==> config.mk <==
export PLATFORM = ihp-sg13g2
export DESIGN_NAME = ps2_key_tracker
export DESIGN_NICKNAME = d
export VERILOG_FILES = /design/src/rtl/ps2_key_tracker.sv
export SDC_FILE = /design/constraint.sdc
export NUM_CORES = 1
export LEC_CHECK = 0
export BUFFER_PORTS_ARGS = -buffer_cell sg13g2_buf_2
export CAP_MARGIN = 20
export CELL_PAD_IN_SITES_DETAIL_PLACEMENT = 2
export CELL_PAD_IN_SITES_GLOBAL_PLACEMENT = 2
export CORE_MARGIN = 20
export CORE_UTILIZATION = 36
export CTS_BUF_LIST = sg13g2_buf_16
export CTS_CLUSTER_SIZE = 8
export DETAILED_ROUTE_END_ITERATION = 7
export GPL_TIMING_DRIVEN = 0
export HOLD_SLACK_MARGIN = 0.05
export PLACE_DENSITY_LB_ADDON = 0.1
export SLEW_MARGIN = 10
export SYNTH_ARGS = -nofsm -noshare
export SYNTH_HDL_FRONTEND = slang
export SYNTH_SLANG_ARGS = --single-unit
==> constraint.sdc <==
create_clock -name clk -period 1.8 [get_ports clk]
set_clock_uncertainty 0.05 [all_clocks]
set_input_delay 0.36 -clock clk [delete_from_list [all_inputs] [get_ports clk]]
set_output_delay 0.36 -clock clk [all_outputs]
set_load 0.02 [all_outputs]
==> src/rtl/ps2_key_tracker.sv <==
`default_nettype none
// ============================================================================
//  Module   : ps2_key_tracker
//  Purpose  : Pops PS/2 scan-code bytes from a FIFO-backed receiver, strips
//             the E0 (extended) and F0 (break) prefixes, emits one-cycle
//             make/break/repeat events, tracks the single held key and keeps
//             a press counter that ignores typematic auto-repeat (optional).
//  Revision : 1.0  initial release
// ============================================================================
module ps2_key_tracker #(
  parameter int CNT_W   = 8,   // press-counter width, 1..16
  parameter int CNT_SAT = 0,   // 0: wrap modulo 2^CNT_W, 1: saturate at all-ones
  parameter int REP_CNT = 0    // 1: auto-repeat makes also count
) (
  input  logic             clk,
  input  logic             rst,
  input  logic             ready,
  input  logic [7:0]       data,
  input  logic             overflow,
  input  logic             clr,
  output logic             nextdata_n,
  output logic             evt_valid,
  output logic [7:0]       evt_code,
  output logic             evt_ext,
  output logic             evt_break,
  output logic             evt_repeat,
  output logic             key_held,
  output logic [7:0]       key_code,
  output logic             key_ext,
  output logic [7:0]       last_code,
  output logic [CNT_W-1:0] press_cnt,
  output logic             err,
  output logic             ovf_sticky
);

  localparam logic [7:0] C_BYTE_EXT = 8'hE0;
  localparam logic [7:0] C_BYTE_BRK = 8'hF0;
  localparam logic [7:0] C_BYTE_Z   = 8'h00;
  localparam logic [7:0] C_BYTE_F   = 8'hFF;

  typedef enum logic [1:0] {
    ST_IDLE    = 2'd0,
    ST_EXT     = 2'd1,
    ST_BRK     = 2'd2,
    ST_EXT_BRK = 2'd3
  } state_t;

  state_t           state_q,      state_d;
  logic             nextdata_n_q, nextdata_n_d;
  logic             evt_valid_q,  evt_valid_d;
  logic [7:0]       evt_code_q,   evt_code_d;
  logic             evt_ext_q,    evt_ext_d;
  logic             evt_break_q,  evt_break_d;
  logic             evt_repeat_q, evt_repeat_d;
  logic             key_held_q,   key_held_d;
  logic [7:0]       key_code_q,   key_code_d;
  logic             key_ext_q,    key_ext_d;
  logic [7:0]       last_code_q,  last_code_d;
  logic [CNT_W-1:0] press_cnt_q,  press_cnt_d;
  logic             err_q,        err_d;
  logic             ovf_sticky_q, ovf_sticky_d;

  logic             take;
  logic             cur_ext;
  logic             in_break;
  logic             key_match;
  logic             cnt_inc;
  logic [CNT_W-1:0] cnt_plus;

  // A byte is only sampled when no pop is outstanding; the pop cycle is the gap
  assign take      = ready & nextdata_n_q;
  assign cur_ext   = (state_q == ST_EXT) || (state_q == ST_EXT_BRK);
  assign in_break  = (state_q == ST_BRK) || (state_q == ST_EXT_BRK);
  assign key_match = key_held_q && (data == key_code_q) && (cur_ext == key_ext_q);

  // Incremented counter value: either wraps naturally or sticks at all-ones
  generate
    if (CNT_SAT != 0) begin : g_cnt_sat
      assign cnt_plus = (&press_cnt_q) ? press_cnt_q : press_cnt_q + CNT_W'(1);
    end else begin : g_cnt_wrap
      assign cnt_plus = press_cnt_q + CNT_W'(1);
    end
  endgenerate

  // Next-state decode for the prefix FSM, events, held key and counters
  always_comb begin
    state_d      = state_q;
    nextdata_n_d = 1'b1;
    evt_valid_d  = 1'b0;
    evt_code_d   = 8'h00;
    evt_ext_d    = 1'b0;
    evt_break_d  = 1'b0;
    evt_repeat_d = 1'b0;
    key_held_d   = key_held_q;
    key_code_d   = key_code_q;
    key_ext_d    = key_ext_q;
    last_code_d  = last_code_q;
    err_d        = 1'b0;
    cnt_inc      = 1'b0;

    if (take) begin
      nextdata_n_d = 1'b0;
      if (data == C_BYTE_EXT) begin
        // Extended prefix may follow or precede nothing else; F0 then E0 keeps break
        state_d = in_break ? ST_EXT_BRK : ST_EXT;
      end else if (data == C_BYTE_BRK) begin
        state_d = cur_ext ? ST_EXT_BRK : ST_BRK;
      end else if ((data == C_BYTE_Z) || (data == C_BYTE_F)) begin
        // Receiver error/overrun codes: drop the byte and any pending prefix
        err_d   = 1'b1;
        state_d = ST_IDLE;
      end else if (in_break) begin
        evt_valid_d = 1'b1;
        evt_code_d  = data;
        evt_ext_d   = cur_ext;
        evt_break_d = 1'b1;
        if (key_match) begin
          key_held_d = 1'b0;
          key_code_d = 8'h00;
          key_ext_d  = 1'b0;
        end
        state_d = ST_IDLE;
      end else begin
        evt_valid_d = 1'b1;
        evt_code_d  = data;
        evt_ext_d   = cur_ext;
        if (key_match) begin
          evt_repeat_d = 1'b1;
          cnt_inc      = (REP_CNT != 0);
        end else begin
          key_held_d  = 1'b1;
          key_code_d  = data;
          key_ext_d   = cur_ext;
          last_code_d = data;
          cnt_inc     = 1'b1;
        end
        state_d = ST_IDLE;
      end
    end

    // Clear wins over a same-cycle increment
    if (clr) begin
      press_cnt_d = '0;
    end else if (cnt_inc) begin
      press_cnt_d = cnt_plus;
    end else begin
      press_cnt_d = press_cnt_q;
    end

    // Overflow wins over clear so a coincident overflow is never lost
    if (overflow) begin
      ovf_sticky_d = 1'b1;
    end else if (clr) begin
      ovf_sticky_d = 1'b0;
    end else begin
      ovf_sticky_d = ovf_sticky_q;
    end
  end

  // State and registered outputs
  always_ff @(posedge clk or posedge rst) begin
    if (rst) begin
      state_q      <= ST_IDLE;
      nextdata_n_q <= 1'b1;
      evt_valid_q  <= 1'b0;
      evt_code_q   <= 8'h00;
      evt_ext_q    <= 1'b0;
      evt_break_q  <= 1'b0;
      evt_repeat_q <= 1'b0;
      key_held_q   <= 1'b0;
      key_code_q   <= 8'h00;
      key_ext_q    <= 1'b0;
      last_code_q  <= 8'h00;
      press_cnt_q  <= '0;
      err_q        <= 1'b0;
      ovf_sticky_q <= 1'b0;
    end else begin
      state_q      <= state_d;
      nextdata_n_q <= nextdata_n_d;
      evt_valid_q  <= evt_valid_d;
      evt_code_q   <= evt_code_d;
      evt_ext_q    <= evt_ext_d;
      evt_break_q  <= evt_break_d;
      evt_repeat_q <= evt_repeat_d;
      key_held_q   <= key_held_d;
      key_code_q   <= key_code_d;
      key_ext_q    <= key_ext_d;
      last_code_q  <= last_code_d;
      press_cnt_q  <= press_cnt_d;
      err_q        <= err_d;
      ovf_sticky_q <= ovf_sticky_d;
    end
  end

  assign nextdata_n = nextdata_n_q;
  assign evt_valid  = evt_valid_q;
  assign evt_code   = evt_code_q;
  assign evt_ext    = evt_ext_q;
  assign evt_break  = evt_break_q;
  assign evt_repeat = evt_repeat_q;
  assign key_held   = key_held_q;
  assign key_code   = key_code_q;
  assign key_ext    = key_ext_q;
  assign last_code  = last_code_q;
  assign press_cnt  = press_cnt_q;
  assign err        = err_q;
  assign ovf_sticky = ovf_sticky_q;

endmodule
`default_nettype wire
-- Yosys cells after proc, flatten, opt, wreduce, memory -nomap -nowiden
Cells that the tools add are included.
W data, S select, Z words.
- word-level logic and storage cells: 91
- output and inout bits: 41
- bits in registers: 43
- input port bits: 13
- bitwise logic cells: 6
- equal/unequal tests: 10
- $add $sub $neg: 1
- reduce and logical (&&, ||, !) cells: 10
- multiplexer cells: 50
- operators by type and width (operator ; count):
    $mux W8 ; 9
    $mux W1 ; 38
    $eq A8 B8 Y1 const B ; 3
    $reduce_and A6 Y1 ; 2
    $add A8 B1 Y8 const B ; 1
    $eq A8 B8 Y1 ; 1
    $logic_not A8 Y1 ; 1
    $mux W2 ; 3
    $not A1 Y1 ; 5
    $eq A2 B2 Y1 const B ; 2
    $reduce_bool A2 Y1 ; 2
    $logic_or A1 B1 Y1 ; 3
    $eq A2 B1 Y1 const B ; 1
    $logic_and A1 B1 Y1 ; 2
    $ne A2 B1 Y1 const B ; 1
    $ne A2 B2 Y1 const B ; 1
    $and A1 B1 Y1 ; 1
    $eq A1 B1 Y1 ; 1

-- Depth between registers and ports, before layout
Gate-level depths: netlist of run 1.
- word-level depth: 12
- depth in mapped cells: 8
- mapped depth without buffers: 6

-- Worst setup path after synthesis of run 1
OpenSTA, ideal clock, no wires.
- kind: in2reg
- start: input data[3]
- end: register press_cnt_q[1], in the netlist press_cnt[1]
- arrival time: 1.176 ns
- path buffers: 3
- stages: 8
- setup slack: 0.453 ns
- setup time: 0.122 ns
- required time: 1.628 ns
- path through: buf_8 xnor2_1 nand4_1 or3_1 buf_4 buf_4 nand3_1 mux2_1
- cells in the longest elaborated chain, start to end: 10
- RTL lines (item ; RTL line ; source):
    start: declaration ; 18 ; input logic [7:0] data,
    $eq A8 B8 Y1 ; 74 ; assign key_match = key_held_q && (data == key_code_q) && (cur_ext == key_ext_q);
    $logic_and A1 B1 Y1 (2 in a row) ; 74 ;
    $mux W1 ; 127 ; if (key_match) begin
    $mux W1 ; 112 ; end else if (in_break) begin
    $mux W1 ; 108 ; end else if ((data == C_BYTE_Z) || (data == C_BYTE_F)) begin
    $mux W1 ; 106 ; end else if (data == C_BYTE_BRK) begin
    $mux W1 (*) ; 103 ; if (data == C_BYTE_EXT) begin
    $mux W1 (*) ; 101 ; if (take) begin
    $reduce_bool A2 Y1 (no source line) (*) ; n/a ;
    end signal: assignment ; 189 ; press_cnt_q <= press_cnt_d;
    end: declaration ; 59 ; logic [CNT_W-1:0] press_cnt_q, press_cnt_d;
Every way passes the cells marked *; elsewhere a longest branch is shown, timed or not.
A chain may end at the register's enable or synchronous reset.

-- Worst setup path in the final report of run 1
Ends and elaborated chain as after synthesis.

==> flow_summary.yaml, run 1 <==
run_status:
  outcome: "completed"
clock_tree:
  hold_buffers: 0
  cts_buffers: 9
  clock_latency_ps: 160
  clk_pin_slew_ps: 20
  ctsResizeCount: 0
  max-clock-path-buffers: 2
  cts_htree_levels: 3
  cts_setup_buffers: 0
  cts_tree: "done"
  clock-root-buffer: "buf_16"
  cts.sinks: 43
power_and_ir_drop:
  switchingPower_mw: 0.585
  power.density_nw_per_um2: 599
  internal_power_mw: 2.33
  power.share.sequential: 0.513
  p_comb_frac: 0.131
  clockPowerShare: 0.356
  ir_drop_uv: 5030
  total_power_mw: 2.91
  netSwitchingFraction: 0.201
  power_leakage_nw: 348
sta:
  setup_viol: 0
  tightest_slew_ps: 251
  timing.fmax_mhz: 597
  drv_fanout: 0
  rsz0062_at_grt: "false"
  hold_viol_final: 0
  drv_slew: 0
  post-route-min-period_ps: 1670
  period_share: 0.930
  relSlewSlack: 0.900
synthesis:
  synth-compound-area-share: 0.0788
  synth_xor_xnor_area_share: 0.0340
  synthSimpleGateAreaFrac: 0.242
  synth.distinct_cells: 30
  avgSynthCellArea_um2: 17.7
  yosys_warnings: 1
  ys_seq_area_frac: 0.549
  synthMuxAreaShare: 0.0378
  synth_area_um2: 3840
  syn_nets: 230
  synth_seq_cells: 43
  syn_inst: 217
  synth_comb_area_leader: "simple AND/OR/NAND/NOR gates"
place:
  dpl.hpwl_mm: 7.06
  gp_congestion: 0.496
  portBuffers: 51
  placed_area_um2: 4430
grt:
  grt_pass1_vias: 2016
  track_usage: 0.0634
  grt-ovfl-total: 0
  grt_pass1_wl_mm: 14.1
  grt_max_degree: 9
  antenna_found_initial: 0
layout:
  fin_util: 0.481
  drive_gt1_frac: 0.241
  syn2layout_area_growth_pct: 26.6
  multiInputGateArea_um2: 1510
  layout.area.seq_um2: 2110
  final_common_cell: "buf_2"
  antenna_cells: 0
  nFillCells: 658
  final_cell_mix: "55 x buf_2, 43 x dfrbpq_1, 29 x nand3_1"
  final_nets: 309
  final_cell_area_um2: 4860
drt:
  drt_iter0_drc: 50
  vias: 1805
  drc: 0
  antenna_left: 0
  routed_via_density: 6.04
  wl_per_cell_um: 30.3
  drt_pass1_iterations: 4
  finalWirelength_mm: 9.07
critical_path:
  cp_data_arrival_time_ps: 1660
  crit_path_start_kind: "input pin"
  path_class: "in2reg"
  rr_worst_depth: 8
  crit_path_end_kind: "flip-flop"
  worstPathMaxFanout: 8
  critical_path_required_ps: 1790
floorplan:
  die_area_um2: 20500
  pin_count: 54
  tap_cells: 0
  start_util: 0.380
  coreArea_um2: 10100
  rows: 26
  die_y_um: 143
  die_x_um: 143
min_path:
  whs_path_depth: 2
  hp-class: "reg2reg"
run:
  maxCapViolCount: 0
[state kept, by name, indices dropped and copies added (netlist names)]
| signal | count |
|---|---|
| err | 1 |
| evt_break | 1 |
| evt_code | 8 |
| evt_ext | 1 |
| evt_repeat | 1 |
| evt_valid | 1 |
| key_code | 8 |
| key_ext | 1 |
| key_held | 1 |
| last_code | 8 |
| nextdata_n | 1 |
| ovf_sticky | 1 |
| press_cnt | 8 |
| state_q | 2 |
[critical path, cell delays in order]
cell,delay [ps]
buf_8,50
buf_1,150
xnor2_1,130
nand4_1,190
or3_1,180
buf_4,90
buf_4,80
buf_1,160
nand3_1,100
mux2_1,170
[synthesized netlist by cell type (all sizes together)]
master	instances	area share
or2	1	0.0024
nor3	3	0.0090
or3	1	0.0033
nand4	7	0.020
mux2	8	0.038
nand3	29	0.069
a22oi	9	0.025
o21ai	12	0.028
nand2	3	0.0057
a21o	2	0.0066
nor4	6	0.020
a21oi	4	0.011
nand2b	2	0.0047
xnor2	9	0.034
nor2	16	0.031
or4	2	0.0076
buf	12	0.035
nor2b	16	0.038
dfrbpq	43	0.55
inv	17	0.024
and2	12	0.028
a221oi	2	0.0076
and4	1	0.0038
[final timing paths]
check | endpoint | slack (ps) | start
setup / recovery | press_cnt[1]$_DFFE_PP0P_ | 130 | data[3]
hold reg to reg | last_code[3]$_DFFE_PP0P_ | 250 | last_code[3]$_DFFE_PP0P_
min in group asynchronous | last_code[6]$_DFFE_PP0P_ | 530 | rst
max in group asynchronous | evt_repeat$_DFF_PP0_ | 840 | rst
setup reg to reg | press_cnt[0]$_DFFE_PP0P_ | 300 | nextdata_n$_DFF_PP1_
hold / removal | last_code[3]$_DFFE_PP0P_ | 250 | last_code[3]$_DFFE_PP0P_
[per-stage QoR]
| stage | setup slack [ps] | instances | hold slack [ps] | setup TNS (ps) |
|---|---|---|---|---|
| finish | 126 | 299 | 249 | 0 |
| global route | 36.3 | 299 | 272 | 0 |
| CTS | 135 | 299 | 254 | 0 |
| detailed placement | -42.3 | 285 | 245 | -108 |
| global placement | 62.0 | 268 | 239 | 0 |
| floorplan | 432 | 217 | 234 | 0 |
[cell families (layout without fill, tap and decap cells)]
family                    Yosys count  after routing
and+or+nand+nor                    99             99
DFF                                43             43
AOI/OAI and AO/OA                  29             29
buffers and inverters              29            111
xor gates and xnor gates            9              9
muxes                               8              8
[area by class of cell]
class                   count  share of cell area
repair buffers             68               0.121
clock inverters             5             0.00560
clock buffers               9              0.0840
multi-input cells         145               0.310
inverters                  17              0.0190
flip-flops and latches     43               0.433
plain buffers              12              0.0272
[power groups by stage]
stage,Clock [mW],Combinational [mW],Sequential (mW)
2_1_floorplan,0,0.171,1.55
3_3_place_gp,0,0.373,1.50
3_5_place_dp,0,0.391,1.50
4_1_cts,1.05,0.392,1.50
5_1_grt,1.09,0.424,1.50
6_report,1.04,0.381,1.49
[routing by layer]
metal | track usage | part of all wire | routed length [um] | vias up
Metal1 | - | - | - | 956
Metal2 | 0.160 | 0.55 | 4970 | 835
Metal3 | 0.100 | 0.45 | 4040 | 14
Metal4 | 0 | 0.0063 | 57 | 0
Metal5 | 0 | 0 | 0 | -
Power figures use the tool's default switching activity.
==> inputs of run 2 (changes only) <==
SETUP_SLACK_MARGIN = 0.15   (was not set)
==> run 2 against run 1 <==
Net effect: via count hardly changed; non-clock buffer count increased by 2; hold slack about the same; first-iteration DRC count decreased by 8.0%; sequential share of layout area fell by 0.19 points; final area up 0.45%; cell count is 0.67% higher; global-route usage barely moved; total power is essentially flat; critical endpoint is now key_code[5]$_DFFE_PP0P_; highest routed layer unchanged.
==> flow_summary.yaml, run 2 (synthesized netlist as in run 1, its figures left out) <==
run_status:
  outcome: "completed"
sta:
  timing.fmax_mhz: 650
  setup_viol: 0
  hold_viol_final: 0
  rsz0062_at_grt: "false"
  period_share: 0.855
  drv_slew: 0
  post-route-min-period_ps: 1540
  tightest_slew_ps: 253
  fin_tns_setup_ps: 0
  drv_fanout: 0
  worst_slack_ps: 260
  relSlewSlack: 0.899
floorplan:
  start_util: 0.380
  coreArea_um2: 10100
  die_area_um2: 20500
  die_y_um: 143
  pin_count: 54
  die_x_um: 143
  tap_cells: 0
  rows: 26
clock_tree:
  cts_tree: "done"
  cts_htree_levels: 3
  clock_latency_ps: 160
  clock-root-buffer: "buf_16"
  cts_buffers: 9
  cts.sinks: 43
  max-clock-path-buffers: 2
  clk_pin_slew_ps: 20
grt:
  antenna_found_initial: 0
  grt_pass1_vias: 2018
  track_usage: 0.0635
  grt_pass1_wl_mm: 14.1
  grt-ovfl-total: 0
  grt_max_degree: 9
drt:
  antenna_left: 0
  drt_pass1_iterations: 4
  wl_per_cell_um: 30.2
  vias: 1806
  drc: 0
  drt_iter0_drc: 46
  routed_via_density: 6.00
  finalWirelength_mm: 9.10
critical_path:
  rr_worst_depth: 8
  worstPathMaxFanout: 8
  reg2reg_slack_ps: 360
  startpoint: "data[3]"
  path_buf_inv: 4
  critical_path_required_ps: 1780
  cp_slowest_cell: "or4_1"
  cp_data_arrival_time_ps: 1520
  r2r_end: "key_held$_DFFE_PP0P_"
  crit_path_start_kind: "input pin"
  path_cells: "buf_8 -> buf_2 -> or4_1 -> o21ai_1 -> a21oi_2 -> buf_2 -> buf_1 -> nand3_1 -> nand3_1"
  cp.depth: 9
  max_stage_delay_ps: 250
  path_class: "in2reg"
  rr_startpoint: "key_ext$_DFFE_PP0P_"
  critPathCapture: "key_code[5]$_DFFE_PP0P_"
  critical-path-top-delay-family: "simple AND/OR/NAND/NOR gates"
  crit_path_end_kind: "flip-flop"
layout:
  syn2layout_area_growth_pct: 27.2
  drive_gt1_frac: 0.252
  antenna_cells: 0
  final_cell_mix: "58 x buf_2, 43 x dfrbpq_1, 29 x nand3_1"
  fin_util: 0.484
  final_common_cell: "buf_2"
  finalNonFillerCells: 301
  final_cell_area_um2: 4880
  final_nets: 311
power_and_ir_drop:
  netSwitchingFraction: 0.201
  p_comb_frac: 0.132
  power.density_nw_per_um2: 597
  ir_drop_uv: 4930
  power.share.sequential: 0.513
  switchingPower_mw: 0.585
  power_leakage_nw: 348
  internal_power_mw: 2.33
  clockPowerShare: 0.355
place:
  placed_area_um2: 4430
  placed_cells: 285
  pre_cts_ws_ps: -42.3
  portBuffers: 51
  gp_congestion: 0.496
  dpl.hpwl_mm: 7.06
run:
  maxCapViolCount: 0
min_path:
  hp-class: "reg2reg"
run 2: cell types whose count changed in the layout (fill, tap and decap cells not counted), sizes merged:
cell,before,now
buf,89,91
run 2: power by group through the flow:
stage | Clock [mW] | Combinational (mW) | Sequential [mW]
after floorplan | 0 | 0.171 | 1.55
after global placement | 0 | 0.373 | 1.50
after detailed placement | 0 | 0.391 | 1.50
after CTS | 1.05 | 0.392 | 1.50
after global routing | 1.09 | 0.426 | 1.50
final | 1.04 | 0.384 | 1.50
run 2: routing by layer:
| layer | global-route usage | up-vias | wire length (um) |
|---|---|---|---|
| Metal5 | 0 | - | 0 |
| Metal4 | 0 | 0 | 86 |
| Metal3 | 0.100 | 14 | 4030 |
| Metal2 | 0.161 | 835 | 4980 |
| Metal1 | - | 957 | - |
run 2: cell type report:
type,count,area (um^2)
multi-input cells,145,1510
repair buffers,70,606
clock buffers,9,408
flip-flops and latches,43,2110
clock inverters,5,27.2
fillers,657,5210
plain buffers,12,132
inverters,17,94.3
run 2: per-stage QoR:
step	hold WS [ps]	total power, mW
2_1_floorplan	234	1.72
3_3_place_gp	239	1.88
3_5_place_dp	245	1.89
4_1_cts	254	2.94
5_1_grt	272	3.02
6_report	249	2.92
run 2: how the worst min path moves through the flow:
stage | start | end | slack, ps | cells past startpoint
after floorplan | state_q[0]$_DFFE_PP0P_ | evt_ext$_DFF_PP0_ | 230 | 1
after global placement | last_code[4]$_DFFE_PP0P_ | last_code[4]$_DFFE_PP0P_ | 240 | 2
after detailed placement | last_code[0]$_DFFE_PP0P_ | last_code[0]$_DFFE_PP0P_ | 240 | 2
after CTS | last_code[0]$_DFFE_PP0P_ | last_code[0]$_DFFE_PP0P_ | 250 | 2
after global routing | last_code[3]$_DFFE_PP0P_ | last_code[3]$_DFFE_PP0P_ | 270 | 2
final | last_code[3]$_DFFE_PP0P_ | last_code[3]$_DFFE_PP0P_ | 250 | 2
run 2: worst reg2reg max path: cells and delay by family, from the launching register on:
kind	cells	stage delay [ps]
simple gates	3	450
buf+inv	3	330
flops	1	230
compound gates	1	140
xor+xnor	1	130
run 2: repair_timing:
| item | 4_1_cts | 5_1_grt |
|---|---|---|
| hold buffers | 0 | 0 |
| pin swaps | 0 | 3 |
| setup buffers | 0 | 2 |
| endpoints found under the setup margin | 1 | 19 |
| resized for setup | 1 | 3 |
==> inputs of run 3 (changes only) <==
ABC_AREA = 1   (was not set)
CORE_UTILIZATION = 34   (was 36)
==> run 3 against run 2 <==
Net effect: count of clock-buffer cells in the layout unchanged; critical path depth rose by 3; utilization shrank 3.5 points; sequential power shrank 6%; sequential cell count unchanged; total power fell by 6.7%; via count decreased by 6.1%; global-route usage decreased by 0.60 points; cell count up 4.7%; combinational power fell by 31%; hold slack hardly changed; first-iteration DRC count increased by 11%; critical path type unchanged; highest routed layer unchanged.
==> flow_summary.yaml, run 3 <==
clock_tree:
  clock-root-buffer: "buf_16"
  clock_latency_ps: 160
  cts_tree: "done"
  cts_htree_levels: 3
  cts.sinks: 43
  clk_pin_slew_ps: 20
  max-clock-path-buffers: 2
  cts_buffers: 9
drt:
  drt-metal2-wl_mm: 4.70
  antenna_left: 0
  finalWirelength_mm: 8.43
  drt_pass1_iterations: 4
  routed_via_density: 5.38
  route.metal3.wl_mm: 3.72
  vias: 1695
  wl_metal4_um: 5
  drc: 0
  wl_per_cell_um: 26.7
  topRoutingLayerUsed: "Metal4"
  drt_iter0_drc: 51
critical_path:
  crit_path_end_kind: "flip-flop"
  crit_path_start_kind: "input pin"
  path_cells: "buf_2 -> nand2_2 -> buf_1 -> inv_4 -> nand2_2 -> nor2_2 -> nand2_2 -> nor2_2 -> buf_8 -> buf_2 -> nand3_1 -> nand2_1"
  critical_path_required_ps: 1790
  max_stage_delay_ps: 170
  cp_slowest_cell: "buf_1"
  worstPathMaxFanout: 8
  cp_data_arrival_time_ps: 1510
  cp_common_cell: "nand2_2"
  path_class: "in2reg"
layout:
  drive_gt1_frac: 0.302
  final_nets: 325
  nFillCells: 702
  antenna_cells: 0
  final_cell_mix: "59 x nand2_1, 57 x buf_2, 43 x dfrbpq_1"
  syn2layout_area_growth_pct: 27.8
  final_common_cell: "nand2_1"
  multiInputGateArea_um2: 1380
  finalNonFillerCells: 315
  layout.area.seq_um2: 2110
synthesis:
  synth_flop_cell: "dfrbpq_1"
  synth_top_cells_by_count: "59 x nand2_1, 43 x dfrbpq_1, 22 x inv_1"
  synth_area_um2: 3730
  syn_nets: 245
  synth.distinct_cells: 22
  synth_seq_cells: 43
  synth.most_common_cell: "nand2_1"
  synth.largest_area_cell: "dfrbpq_1"
  syn_inst: 232
  avgSynthCellArea_um2: 16.1
  yosys_warnings: 1
  ys_seq_area_frac: 0.564
  synth_area_leaders: "dfrbpq_1 56%, nand2_1 11%, nand3_1 4.6%, nor2_1 4.1%, nand2_2 3.5%"
  yosys.area.top_type_share: 0.564
place:
  placed_cells: 298
  gp_congestion: 0.503
  portBuffers: 53
  dpl.hpwl_mm: 6.56
floorplan:
  coreArea_um2: 10600
  die_y_um: 145
  tap_cells: 0
  rows: 27
  pin_count: 54
  die_x_um: 145
  die_area_um2: 21000
  start_util: 0.351
grt:
  antenna_found_initial: 0
  grt_pass1_wl_mm: 13.3
  grt_pass1_vias: 1942
  grt-ovfl-total: 0
  grt_max_degree: 9
  track_usage: 0.0575
sta:
  setup_viol: 0
  holdWs_ps: 249
  post-route-min-period_ps: 1510
  drv_slew: 0
  tightest_slew_ps: 249
  drv_fanout: 0
  hold_viol_final: 0
  period_share: 0.841
  rsz0062_at_grt: "false"
  relSlewSlack: 0.901
  timing.fmax_mhz: 661
power_and_ir_drop:
  total_power_mw: 2.72
  ir_drop_uv: 5980
  power.density_nw_per_um2: 570
  power_leakage_nw: 388
min_path:
  hp-class: "reg2reg"
run_status:
  outcome: "completed"
run:
  maxCapViolCount: 0
run 3: kinds of logic after synthesis:
| logic type | after synthesis | synth area share |
|---|---|---|
| and+or+nand+nor | 131 | 0.293 |
| DFF | 43 | 0.564 |
| buffers and inverters | 33 | 0.0666 |
| xor gates and xnor gates | 10 | 0.0389 |
| AOI/OAI and AO/OA | 15 | 0.0374 |
run 3: worst max-delay path: cells and delay by family:
family        cells  cell delay (ps)
buf+inv           5              530
simple gates      7              620
run 3: repair_timing:
item | CTS | global route
setup buffers | 0 | 3
resized for setup | 0 | 3
setup endpoints to repair | 0 | 16
hold buffers | 0 | 0
run 3: area by class of cell:
| type | count | area share |
|---|---|---|
| Sequential cell | 43 | 0.441 |
| Multi-Input combinational cell | 156 | 0.289 |
| Timing Repair Buffer | 69 | 0.126 |
| Clock buffer | 9 | 0.0856 |
| Inverter | 29 | 0.0373 |
| Buffer | 4 | 0.0148 |
| Clock inverter | 5 | 0.00570 |
run 3: stage by stage:
stage                util  setup WS (ps)  TNS [ps]  area (um^2)
floorplan               -            432         0         3730
global placement    0.396           45.7         0         4210
detailed placement  0.405          -2.78     -2.78         4310
CTS                 0.446            154         0         4740
global route        0.449            164         0         4770
finish              0.449            287         0         4770
run 3: final timing paths:
kind	startpoint	to	slack, ps	cells past startpoint
worst min register to register	last_code[4]$_DFFE_PP0P_	last_code[4]$_DFFE_PP0P_	250	2
worst min-delay path	last_code[4]$_DFFE_PP0P_	last_code[4]$_DFFE_PP0P_	250	2
worst max register to register	nextdata_n$_DFF_PP1_	press_cnt[2]$_DFFE_PP0P_	340	12
max in group asynchronous	rst	evt_code[7]$_DFF_PP0_	610	5
worst max-delay path	ready	press_cnt[2]$_DFFE_PP0P_	290	12
min in group asynchronous	rst	press_cnt[4]$_DFFE_PP0P_	580	3
run 3: metal layers:
metal   GRT usage  vias up
Metal5          0        -
Metal4          0        0
Metal3     0.0903        2
Metal2      0.146      774
Metal1          -      919
run 3: power by group:
part | internal [mW] | switching (mW)
registers | 1.38 | 0.0306
clock network | 0.734 | 0.317
logic | 0.101 | 0.163
total | 2.21 | 0.510
